### src/rtl/mic1_sequencer.sv
// mic1_sequencer: MIC-1 microprogram sequencer (FETCH/EXEC/WAIT/HALT) with MIR decode.
// Ports: clk, rst_n (async active-low); cs_addr/cs_data control-store read;
// alu_n/alu_z flags; mbr for JMPC; mem_busy memory handshake;
// b_read_enable, c_write_enable, alu_ctrl, mem_write/mem_read/mem_fetch datapath controls;
// halted, illegal status.
// Option: define SEQ_ILLEGAL_TRAP_EN to trap B-field codes 9..15 into a sticky illegal halt.
module mic1_sequencer #(
    parameter int         MBR_WIDTH = 8,
    parameter logic [8:0] HALT_ADDR = 9'h1FF
) (
    input  logic                 clk,
    input  logic                 rst_n,
    output logic [8:0]           cs_addr,
    input  logic [35:0]          cs_data,
    input  logic                 alu_n,
    input  logic                 alu_z,
    input  logic [MBR_WIDTH-1:0] mbr,
    input  logic                 mem_busy,
    output logic [8:0]           b_read_enable,
    output logic [8:0]           c_write_enable,
    output logic [7:0]           alu_ctrl,
    output logic                 mem_write,
    output logic                 mem_read,
    output logic                 mem_fetch,
    output logic                 halted,
    output logic                 illegal
);
    typedef enum logic [1:0] {FETCH, EXEC, WAIT, HALT} state_t;
    state_t      state, state_nx;
    logic [8:0]  mpc, mpc_nx, jump;
    logic [35:0] mir;
    logic [7:0]  mbr8;
    logic        bad;
    logic        trap;
    assign mbr8    = 8'(mbr);
    assign bad     = mir[3:0] > 4'd8;
    assign cs_addr = mpc;
    assign halted  = state == HALT;
    // JAMN/JAMZ can only set bit 8; JMPC ORs the low byte with MBR.
    assign jump = {mir[35] | (mir[25] & alu_n) | (mir[24] & alu_z),
                   mir[34:27] | (mir[26] ? mbr8 : 8'h00)};
`ifdef SEQ_ILLEGAL_TRAP_EN
    assign trap = bad;
    always_ff @(posedge clk or negedge rst_n)
        if (!rst_n) illegal <= 1'b0;
        else if (state == EXEC && bad) illegal <= 1'b1;
`else
    assign trap    = 1'b0;
    assign illegal = 1'b0;
`endif
    always_comb begin
        state_nx = state;
        mpc_nx   = mpc;
        case (state)
            FETCH: state_nx = EXEC;
            EXEC: begin
                mpc_nx   = trap ? HALT_ADDR : jump;
                state_nx = (trap || jump == HALT_ADDR) ? HALT :
                           (|mir[6:4] && mem_busy) ? WAIT : FETCH;
            end
            WAIT: state_nx = mem_busy ? WAIT : FETCH;
            HALT: state_nx = HALT;
        endcase
    end
    // Datapath controls are registered on the FETCH edge so they are live only during EXEC.
    always_ff @(posedge clk or negedge rst_n) begin
        if (!rst_n) begin
            state          <= FETCH;
            mpc            <= '0;
            mir            <= '0;
            b_read_enable  <= '0;
            c_write_enable <= '0;
            alu_ctrl       <= '0;
            {mem_write, mem_read, mem_fetch} <= '0;
        end else begin
            state          <= state_nx;
            mpc            <= mpc_nx;
            if (state == FETCH) mir <= cs_data;
            b_read_enable  <= (state == FETCH && cs_data[3:0] <= 4'd8) ? 9'd1 << cs_data[3:0] : '0;
            c_write_enable <= state == FETCH ? cs_data[15:7] : '0;
            alu_ctrl       <= state == FETCH ? cs_data[23:16] : '0;
            {mem_write, mem_read, mem_fetch} <= state == FETCH ? cs_data[6:4] : '0;
        end
    end
endmodule

### config.mk
export PLATFORM = asap7
export DESIGN_NAME = mic1_sequencer
export DESIGN_NICKNAME = d
export VERILOG_FILES = /design/src/rtl/mic1_sequencer.sv
export SDC_FILE = /design/constraint.sdc
export NUM_CORES = 1
export LEC_CHECK = 0
export BUFFER_PORTS_ARGS = -buffer_cell BUFx2_ASAP7_75t_R
export CORE_ASPECT_RATIO = 1.4
export CORE_MARGIN = 1
export CORE_UTILIZATION = 31
export CORNER = WC
export DETAILED_ROUTE_END_ITERATION = 12
export GPL_TIMING_DRIVEN = 0
export HOLD_SLACK_MARGIN = 8.0
export PLACE_DENSITY_LB_ADDON = 0.12
export SYNTH_ARGS = -nofsm -noshare
export SYNTH_HDL_FRONTEND = slang
export SYNTH_SLANG_ARGS = --single-unit
### constraint.sdc
# times in ps, capacitances in fF
create_clock -name clk -period 390 [get_ports clk]
set_input_delay 58.5 -clock clk [delete_from_list [all_inputs] [get_ports clk]]
set_output_delay 58.5 -clock clk [all_outputs]
set_load 5 [all_outputs]
==> flow_metrics.tcl, run 1 <==
set metrics [dict create \
    crit_fanout 10 \
    grt_use_total_pct 5.91 \
    grt_max_degree 26 \
    yosysSeqAreaShare_pct 60.2 \
    cpPeakStageDelay_ps 106 \
    grt_pass1_vias 2604 \
    wl_per_cell_um 1.44 \
    leakagePower_nw 466 \
    drcViolationCount 0 \
    synth_area_per_cell_um2 0.154 \
    synth_comb_area_leader "simple AND/OR/NAND/NOR gates" \
    routed_wl_um 728 \
    synthTopCellsByArea "DFFASRHQNx1 (60%), INVx1 (7.2%), AND3x1 (6.1%)" \
    ys_types 26 \
    yosysTopAreaCell "DFFASRHQNx1" \
    synth-adder-area-share_pct 0 \
    ys_ff_latch 55 \
    die_area_um2 159 \
    rsz0062_at_grt "false" \
    grt_pass1_wl_um 1180 \
    dieWidth_um 10.9 \
    setup-violations-final 0 \
    rows 46 \
    clk_pin_slew_ps 43 \
    final.period_utilization_pct 95.9 \
    hold_path_class "input port to async pin" \
    nets 461 \
    dr.pass1.iters 2 \
    crit_path_start_kind "flop" \
    fin_crit_ps 374 \
    coreArea_um2 110 \
    drt_iter0_markers 20 \
    syn_inst 225 \
    tightest_slew_ps 89.9 \
    finalNonFillerCells 505 \
    synth_xor_area_share_pct 0 \
    required_ps 332 \
    netlist_area_um2 34.6 \
    slew_headroom_pct 71.9 \
    clkLatencyLatePin_ps 85 \
    max_cap_viol_count 0 \
    finClkSkew_ps 6.18 \
    ios 89 \
    die_height_um 14.5 \
    synthSimpleGateAreaFrac_pct 14.7 \
    hold_violations 0 \
    critPathMostFrequentCell "BUFx6f" \
    dpl.hpwl_um 562 \
    crit_arrival_ps 315 \
    synth_compound_area_share_pct 13.6 \
    m4WireLength_um 53 \
    place_inst 460 \
    cp-end-kind "primary output" \
    synthToLayoutAreaGrowth_pct 45.1 \
    worstPathCellList "BUFx6f, BUFx6f, NOR2x2, BUFx6f" \
    cts_buffers 5 \
    vias 2532 \
    postRouteAntennaNets 0 \
    ir_drop_v 0.00308 \
    cp_slowest_cell "DFFASRHQNx1" \
    cts_buffer_depth 2 \
    drive_above_1_share_pct 42.1 \
    clock-root-buffer "BUFx4" \
    numClockSinks 55 \
    htreeDepth 2 \
    n_antenna_cell 0 \
    place_congestion 0.513 \
    yosysWarnings 1 \
    viasPerCell 5.01 \
    cts_tree "done" \
    synthDominantCellAreaShare_pct 60.2 \
    portBuffers 87 \
    outcome "complete, no violations" \
    route.m3.wl_um 386 \
    maxSlewViolCount 0 \
    tns_ps 0 \
    wl_m2_um 247 \
    start_util_pct 31.5 \
    grt_overflow_total 0 \
    fmax_mhz 2670 \
    highest_layer "M5" \
    powerDensity_nw_per_um2 11500 \
    critical_path_class "flop to primary output" \
]
-- layout make-up --
| type | instances | area [µm²] |
|---|---|---|
| Tap cell | 92 | 2.68 |
| Multi-Input combinational cell | 99 | 9.86 |
| Tie cell | 56 | 2.45 |
| Fill cell | 573 | 59.8 |
| Buffer | 10 | 1.22 |
| Inverter | 58 | 2.55 |
| Clock buffer | 8 | 0.860 |
| Sequential cell | 55 | 20.8 |
| Timing Repair Buffer | 127 | 9.75 |
-- power by group --
group / internal [mW] / total (mW) / switching (mW)
clock: 0.0305 / 0.0685 / 0.0380
sequential: 0.182 / 0.203 / 0.0204
combinational: 0.135 / 0.305 / 0.169
-- what timing repair did --
action / in CTS / in global routing
setup buffers: 2 / 0
endpoints found under the hold margin: 48 / 0
endpoints found under the setup margin: 1 / 1
hold buffers: 36 / 0
gates resized for setup: 2 / 3
-- flip-flops by register name, summed over array words and instances (netlist names) --
| signal | count |
|---|---|
| mem_fetch | 1 |
| b_read_enable | 9 |
| cs_addr | 9 |
| c_write_enable | 9 |
| alu_ctrl | 8 |
| mir | 15 |
| mem_read | 1 |
| mem_write | 1 |
| state | 2 |
-- final timing paths --
check,from,to,slack [ps],cells after the start
hold reg to reg,mir[35],mir[35],105,2
hold / removal,rst_n,mem_write,13,3
setup / recovery,state[1],halted,16,4
setup reg to reg,state[1],mir[28],32,5
max in group asynchronous,rst_n,b_read_enable[3],329,3
min in group clk,cs_data[11],c_write_enable[4],14,3
-- cells in the mapped netlist (all sizes together) --
cell       number
NAND2           6
TIEHI           1
AND2            3
OA21           14
TIELO           1
AO211           1
AO221           1
AND3           28
AND4            4
OR2             1
INV            58
NOR2            8
OAI21          10
DFFASRHQN      55
AO21           20
AND5            3
BUF            11
-- per-stage QoR --
stage | setup WS, ps | total power [mW] | cell area (µm²) | utilization (%) | hold WS [ps]
after floorplan | 79.1 | 0.440 | 37.0 | - | 30.3
after detailed placement | 75.0 | 0.508 | 46.6 | 42.4 | 66.4
after global placement | 73.5 | 0.504 | 46.0 | 41.8 | 86.6
after global routing | 1.40 | 0.601 | 50.2 | 45.7 | 8.81
final | 16.1 | 0.576 | 50.2 | 45.7 | 13.3
after CTS | 0.107 | 0.581 | 50.1 | 45.6 | 11.2
-- per-layer routing --
metal | up-vias | track usage (%)
M6 | 0 | 0
M7 | - | 0
M5 | 0 | 2.72
M4 | 46 | 2.01
M3 | 130 | 13.2
M2 | 1341 | 10.7
M1 | 1015 | -
-- worst max-delay path: cells and delay by family, from the launching register on --
family / cells / cell delay [ps]
flip-flops: 1 / 105
buffers and inverters: 3 / 102
AND/OR/NAND/NOR: 1 / 23
-- cells by family (layout without fill, tap and decap cells) --
kind of cell / after synthesis / in the layout
compound gates: 46 / 46
buf+inv: 69 / 203
flops: 55 / 55
other cells: 2 / 56
simple gates: 53 / 53
-- placed cells by master (no fill, tap or decap) --
master | netlist | final
AND2x2 | 2 | 2
AND2x6 | 1 | 1
AND3x1 | 24 | 24
AND3x2 | 4 | 4
AND4x1 | 2 | 2
AND4x2 | 2 | 2
AND5x1 | 3 | 3
AO211x2 | 1 | 1
AO21x1 | 20 | 20
AO221x1 | 1 | 1
BUFx10 | 0 | 1
BUFx12 | 0 | 2
BUFx16f | 0 | 1
BUFx2 | 4 | 129
BUFx3 | 2 | 2
BUFx4 | 0 | 5
BUFx6f | 3 | 4
BUFx8 | 1 | 1
DFFASRHQNx1 | 55 | 55
INVx1 | 57 | 57
INVx2 | 1 | 1
NAND2x1 | 4 | 4
NAND2x2 | 2 | 2
NOR2x1 | 8 | 7
NOR2x2 | 0 | 1
OA21x2 | 14 | 14
OAI21x1 | 10 | 10
OR2x2 | 1 | 1
TIEHIx1 | 1 | 55
TIELOx1 | 1 | 1
Power figures use the tool's default switching activity.
==> run 2: changes to the inputs <==
--- a/config.mk
+++ b/config.mk
@@ -13,7 +13,6 @@
 export DETAILED_ROUTE_END_ITERATION = 12
 export GPL_TIMING_DRIVEN = 0
 export HOLD_SLACK_MARGIN = 8.0
-export PLACE_DENSITY_LB_ADDON = 0.12
 export SYNTH_ARGS = -nofsm -noshare
 export SYNTH_HDL_FRONTEND = slang
 export SYNTH_SLANG_ARGS = --single-unit
==> constraint.sdc (replaced) <==
# times in ps, capacitances in fF
create_clock -name clk -period 460 [get_ports clk]
set_input_delay 69 -clock clk [delete_from_list [all_inputs] [get_ports clk]]
set_output_delay 69 -clock clk [all_outputs]
set_load 5 [all_outputs]
==> run 2 against run 1 <==
Net effect:
- highest routed layer unchanged
- setup slack improved by 17 ps
- non-clock buffer count decreased by 4
- final area decreased by 1.0%
==> flow_metrics.tcl, run 2 (synthesized netlist as in run 1, its figures left out) <==
set metrics [dict create \
    outcome "complete, no violations" \
    cpLargestDelayFamily "buffers and inverters" \
    final_cell_mix "BUFx2 (125), INVx1 (57), DFFASRHQNx1 (55), TIEHIx1 (55), AND3x1 (24)" \
    grt_pass1_vias 2626 \
    place_congestion 0.508 \
    post-cts-setup-buffer-count 0 \
    nets 457 \
    cts_tree "done" \
    cts_buffer_depth 2 \
    cp_slowest_cell "DFFASRHQNx1" \
    vias 2530 \
    wl_per_cell_um 1.41 \
    htreeDepth 2 \
    rows 46 \
    grt_max_degree 31 \
    coreArea_um2 110 \
    critical_path_class "flop to primary output" \
    grt_use_total_pct 5.81 \
    final_common_cell "BUFx2" \
    grt_pass1_wl_um 1180 \
    cpPeakStageDelay_ps 110 \
    maxSlewViolCount 0 \
    die_height_um 14.5 \
    crit_path_start_kind "flop" \
    worstPathCellList "BUFx6f, BUFx6f, NOR2x1, BUFx2" \
    max_flop_register "mir" \
    clk_pin_slew_ps 45 \
    viasPerCell 5.05 \
    route.m3.wl_um 365 \
    postRouteAntennaNets 0 \
    crit_arrival_ps 358 \
    synthToLayoutAreaGrowth_pct 43.5 \
    n_antenna_cell 0 \
    final.period_utilization_pct 92.8 \
    routed_wl_um 708 \
    leakagePower_nw 454 \
    clock-root-buffer "BUFx4" \
    setup-violations-final 0 \
    largest_reg_flops 15 \
    critPathMostFrequentCell "BUFx6f" \
    m4WireLength_um 50 \
    hold_violations 0 \
    finClkSkew_ps 6.26 \
    dpl.hpwl_um 557 \
    hold_path_class "input port to async pin" \
    highest_layer "M5" \
    r2r-start "state[0]" \
    fmax_mhz 2340 \
    fin_crit_ps 427 \
    path_buf_inv 3 \
    drive_above_1_share_pct 41.3 \
    powerDensity_nw_per_um2 9790 \
    rsz0062_at_grt "false" \
    tns_ps 0 \
    fin_hold_ws_ps 9.82 \
    slew_headroom_pct 60.1 \
    tightest_slew_ps 128 \
    dieWidth_um 10.9 \
    cp-end-kind "primary output" \
    cts_buffers 5 \
    crit_fanout 10 \
    start_util_pct 31.5 \
    numClockSinks 55 \
    required_ps 391 \
    grt_overflow_total 0 \
    drcViolationCount 0 \
    startpoint "state[1]" \
    max_cap_viol_count 0 \
    dr.pass1.iters 2 \
    ios 89 \
    wl_m2_um 249 \
    ir_drop_v 0.00205 \
    drt_iter0_markers 44 \
    die_area_um2 159 \
    portBuffers 87 \
    clkLatencyLatePin_ps 86 \
]
## run 2: cell types whose count changed in the layout (fill, tap and decap cells not counted), sizes merged
cell and delta:
INV +1, BUF -5
## run 2: final timing paths
check | endpoint | slack [ps] | cells past startpoint
max | halted | 33 | 4
min | mir[26] | 10 | 2
max in group asynchronous | c_write_enable[3] | 343 | 3
min in group clk | alu_ctrl[5] | 24 | 3
min reg2reg | mir[5] | 105 | 2
max reg2reg | b_read_enable[2] | 148 | 4
## run 2: metal layers
layer	up-vias	track usage (%)
M2	1358	10.9
M5	0	2.75
M6	0	0
M7	-	0
M1	1007	-
M4	47	2.09
M3	118	12.6
## run 2: worst reg2reg max path: stages (launching register included)
cell,delay [ps]
DFFASRHQNx1,104
BUFx12f,39
AND2x6,44
BUFx8,46
AND4x2,55
## run 2: where the power goes
part           total (mW)  switching, mW  leakage, nW  internal, mW
Sequential          0.173         0.0181          124         0.155
Clock              0.0595         0.0344         14.9        0.0251
Combinational       0.254          0.141          315         0.113
## run 2: timing repair
item | 4_1_cts | 5_1_grt
gates resized for setup | 0 | 0
hold buffers | 34 | 0
hold endpoints to repair | 58 | 0
## run 2: layout make-up
type / instances / area, µm²
buffer: 11 / 1.34
clock buffer: 7 / 0.787
clock inverter: 1 / 0.0875
fill: 593 / 60.3
inverter: 58 / 2.55
multi-input combinational: 99 / 9.80
sequential: 55 / 20.8
tap: 92 / 2.68
tie: 56 / 2.45
timing repair buffer: 122 / 9.16
## run 2: stage by stage
stage	std cells	utilization (%)	setup slack (ps)	total power, mW	instance area, µm²
floorplan	279	-	149	0.373	37.0
global placement	458	41.8	136	0.426	46.0
detailed placement	459	42.1	134	0.429	46.3
CTS	501	45.2	29.9	0.491	49.7
global route	501	45.2	17.1	0.508	49.7
finish	501	45.2	33.3	0.487	49.7
==> run 3: changes to the inputs <==
--- a/config.mk
+++ b/config.mk
@@ -5,6 +5,7 @@
 export SDC_FILE = /design/constraint.sdc
 export NUM_CORES = 1
 export LEC_CHECK = 0
+export ABC_AREA = 1
 export BUFFER_PORTS_ARGS = -buffer_cell BUFx2_ASAP7_75t_R
 export CORE_ASPECT_RATIO = 1.4
 export CORE_MARGIN = 1
==> run 3 against run 2 <==
Net effect:
- worst hold slack better by 6.3 ps
- global-route usage is 0.35 points lower
- critical path depth stayed put
- setup slack better by 1.5 ps
- maximum frequency is 0.36% higher
- final area is 1.0% lower
- non-clock buffer count is 2 lower
- area after synthesis is 0.84% lower
- routed wire length is 4.9% lower
- critical path type unchanged
==> flow_metrics.tcl, run 3 <==
set metrics [dict create \
    outcome "complete, no violations" \
    cp_slowest_cell "DFFASRHQNx1" \
    rr_worst_depth 6 \
    largest_reg_flops 15 \
    tns_ps 0 \
    yosysMostFrequentCell "INVx1" \
    max_flop_register "mir" \
    cts_buffer_depth 2 \
    clk_pin_slew_ps 42 \
    critical_path_class "flop to primary output" \
    grt_use_total_pct 5.46 \
    r2r-start "state[1]" \
    max_cap_viol_count 0 \
    grt_pass1_vias 2500 \
    synthDominantCellAreaShare_pct 60.7 \
    cpLargestDelayFamily "buffers and inverters" \
    clock-root-buffer "BUFx4" \
    postCtsHoldBufs 29 \
    dieWidth_um 10.9 \
    finalNonFillerCells 503 \
    yosysWarnings 1 \
    required_ps 391 \
    drt_iter0_markers 53 \
    numClockSinks 55 \
    clkLatencyLatePin_ps 84 \
    crit_fanout 10 \
    place_congestion 0.540 \
    fill_cells 638 \
    vias 2428 \
    routed_wl_um 673 \
    portBuffers 87 \
    setup-violations-final 0 \
    die_area_um2 157 \
    crit_path_start_kind "flop" \
    dr.pass1.iters 3 \
    ios 89 \
    leakagePower_nw 544 \
    grt_overflow_total 0 \
    start_util_pct 31.9 \
    maxSlewViolCount 0 \
    netlist_area_um2 34.3 \
    synth_area_per_cell_um2 0.149 \
    synthTopCellsByArea "DFFASRHQNx1 (61%), AND3x1 (8.9%), INVx1 (7.4%)" \
    syn_inst 231 \
    synthToLayoutAreaGrowth_pct 43.3 \
    wl_per_cell_um 1.34 \
    dpl.hpwl_um 524 \
    slew_headroom_pct 59.4 \
    rr_endpoint "cs_addr[5]" \
    hold_path_class "input port to flop" \
    ir_drop_v 0.00179 \
    tightest_slew_ps 130 \
    viasPerCell 4.83 \
    htreeDepth 2 \
    place_inst 463 \
    startpoint "state[0]" \
    post-cts-setup-buffer-count 0 \
    coreArea_um2 108 \
    worstPathCellList "BUFx3, BUFx2, NOR2x1, BUFx2" \
    n_antenna_cell 0 \
    rows 45 \
    route.m3.wl_um 340 \
    nets 461 \
    drcViolationCount 0 \
    ys_ff_latch 55 \
    dpl_cell_area_um2 46.0 \
    whs_endpoint "b_read_enable[8]" \
    cpPeakStageDelay_ps 104 \
    fin_hold_ws_ps 16.1 \
    m4WireLength_um 45 \
    hold_violations 0 \
    worst-r2r-setup-slack_ps 148 \
    final_cell_mix "BUFx2 (126), INVx1 (58), DFFASRHQNx1 (55), TIEHIx1 (55), AND3x1 (35)" \
    cp-end-kind "primary output" \
    rsz0062_at_grt "false" \
    critPathMostFrequentCell "BUFx2" \
    die_height_um 14.5 \
    cts_buffers 5 \
    finClkSkew_ps 5.65 \
    powerDensity_nw_per_um2 2750 \
    cts_tree "done" \
    worstHoldPathCells 2 \
    ys.flop_type "DFFASRHQNx1" \
    highest_layer "M5" \
    finalInstanceArea_um2 49.2 \
    final.period_utilization_pct 92.4 \
    hp-start "cs_data[3]" \
    cts_resized 0 \
    postRouteAntennaNets 0 \
    async_flop_share_pct 100 \
    path_buf_inv 3 \
    drive_above_1_share_pct 36.3 \
    yosysSeqAreaShare_pct 60.7 \
    synth_commonest_cells "INVx1 (58), DFFASRHQNx1 (55), AND3x1 (35)" \
    p_total_uw 135 \
    wl_m2_um 235 \
    crit_arrival_ps 356 \
    fin_crit_ps 425 \
    fmax_mhz 2350 \
    yosysTopAreaCell "DFFASRHQNx1" \
    final_common_cell "BUFx2" \
    grt_pass1_wl_um 1110 \
    grt_max_degree 32 \
    ys_types 22 \
]
-- run 3: cell count changes in the layout (fill, tap and decap cells not counted), sizes merged, moves of 2 or more --
| cell | delta |
|---|---|
| AND3 | +7 |
| AND5 | -2 |
| AOI21 | +4 |
| OA21 | -12 |
| NOR2 | +15 |
| AO21 | +4 |
| NAND2 | -3 |
| OAI21 | -3 |
| AND4 | -4 |
-- run 3: worst max-delay path by stage --
stage / endpoint / slack (ps) / cells after the start
after floorplan: halted / 158 / 3
after global placement: halted / 134 / 4
after detailed placement: halted / 131 / 4
after CTS: halted / 29 / 4
after global routing: halted / 16 / 4
final: halted / 35 / 4
-- run 3: routing by layer --
metal	up-vias	track usage [%]
M1	1001	-
M2	1262	9.75
M3	116	11.5
M4	49	2.09
M5	0	3.31
M6	0	0
M7	-	0
-- run 3: report_power, final --
group / switching, mW / internal (mW) / total, mW / leakage (nW)
clock network: 0.0321 / 0.0259 / 0.0580 / 14.4
registers: 0 / 0.0609 / 0.0610 / 102
logic: 0.00819 / 0.00777 / 0.0164 / 427
total: 0.0403 / 0.0945 / 0.135 / 544
-- run 3: cells by family after synthesis --
group	Yosys count	synth area share [%]
AOI/OAI and AO/OA	37	10.6
buffers and inverters	71	11.0
DFF	55	60.7
other	2	0.255
and+or+nand+nor	66	17.5
-- run 3: area by class of cell --
cell class	instances	area, µm²	share of cell area [%]
flip-flops and latches	55	20.8	42.4
multi-input cells	103	9.62	19.6
repair buffers	120	9.01	18.3
inverters	60	2.67	5.42
well taps	90	2.62	5.33
tie cells	56	2.45	4.98
plain buffers	11	1.11	2.25
clock buffers	8	0.860	1.75
-- run 3: stage by stage --
stage	util [%]	setup slack (ps)
after global placement	42.4	134
after floorplan	-	158
final	45.7	34.8
after CTS	45.5	29.4
after detailed placement	42.8	131
after global routing	45.7	16.4
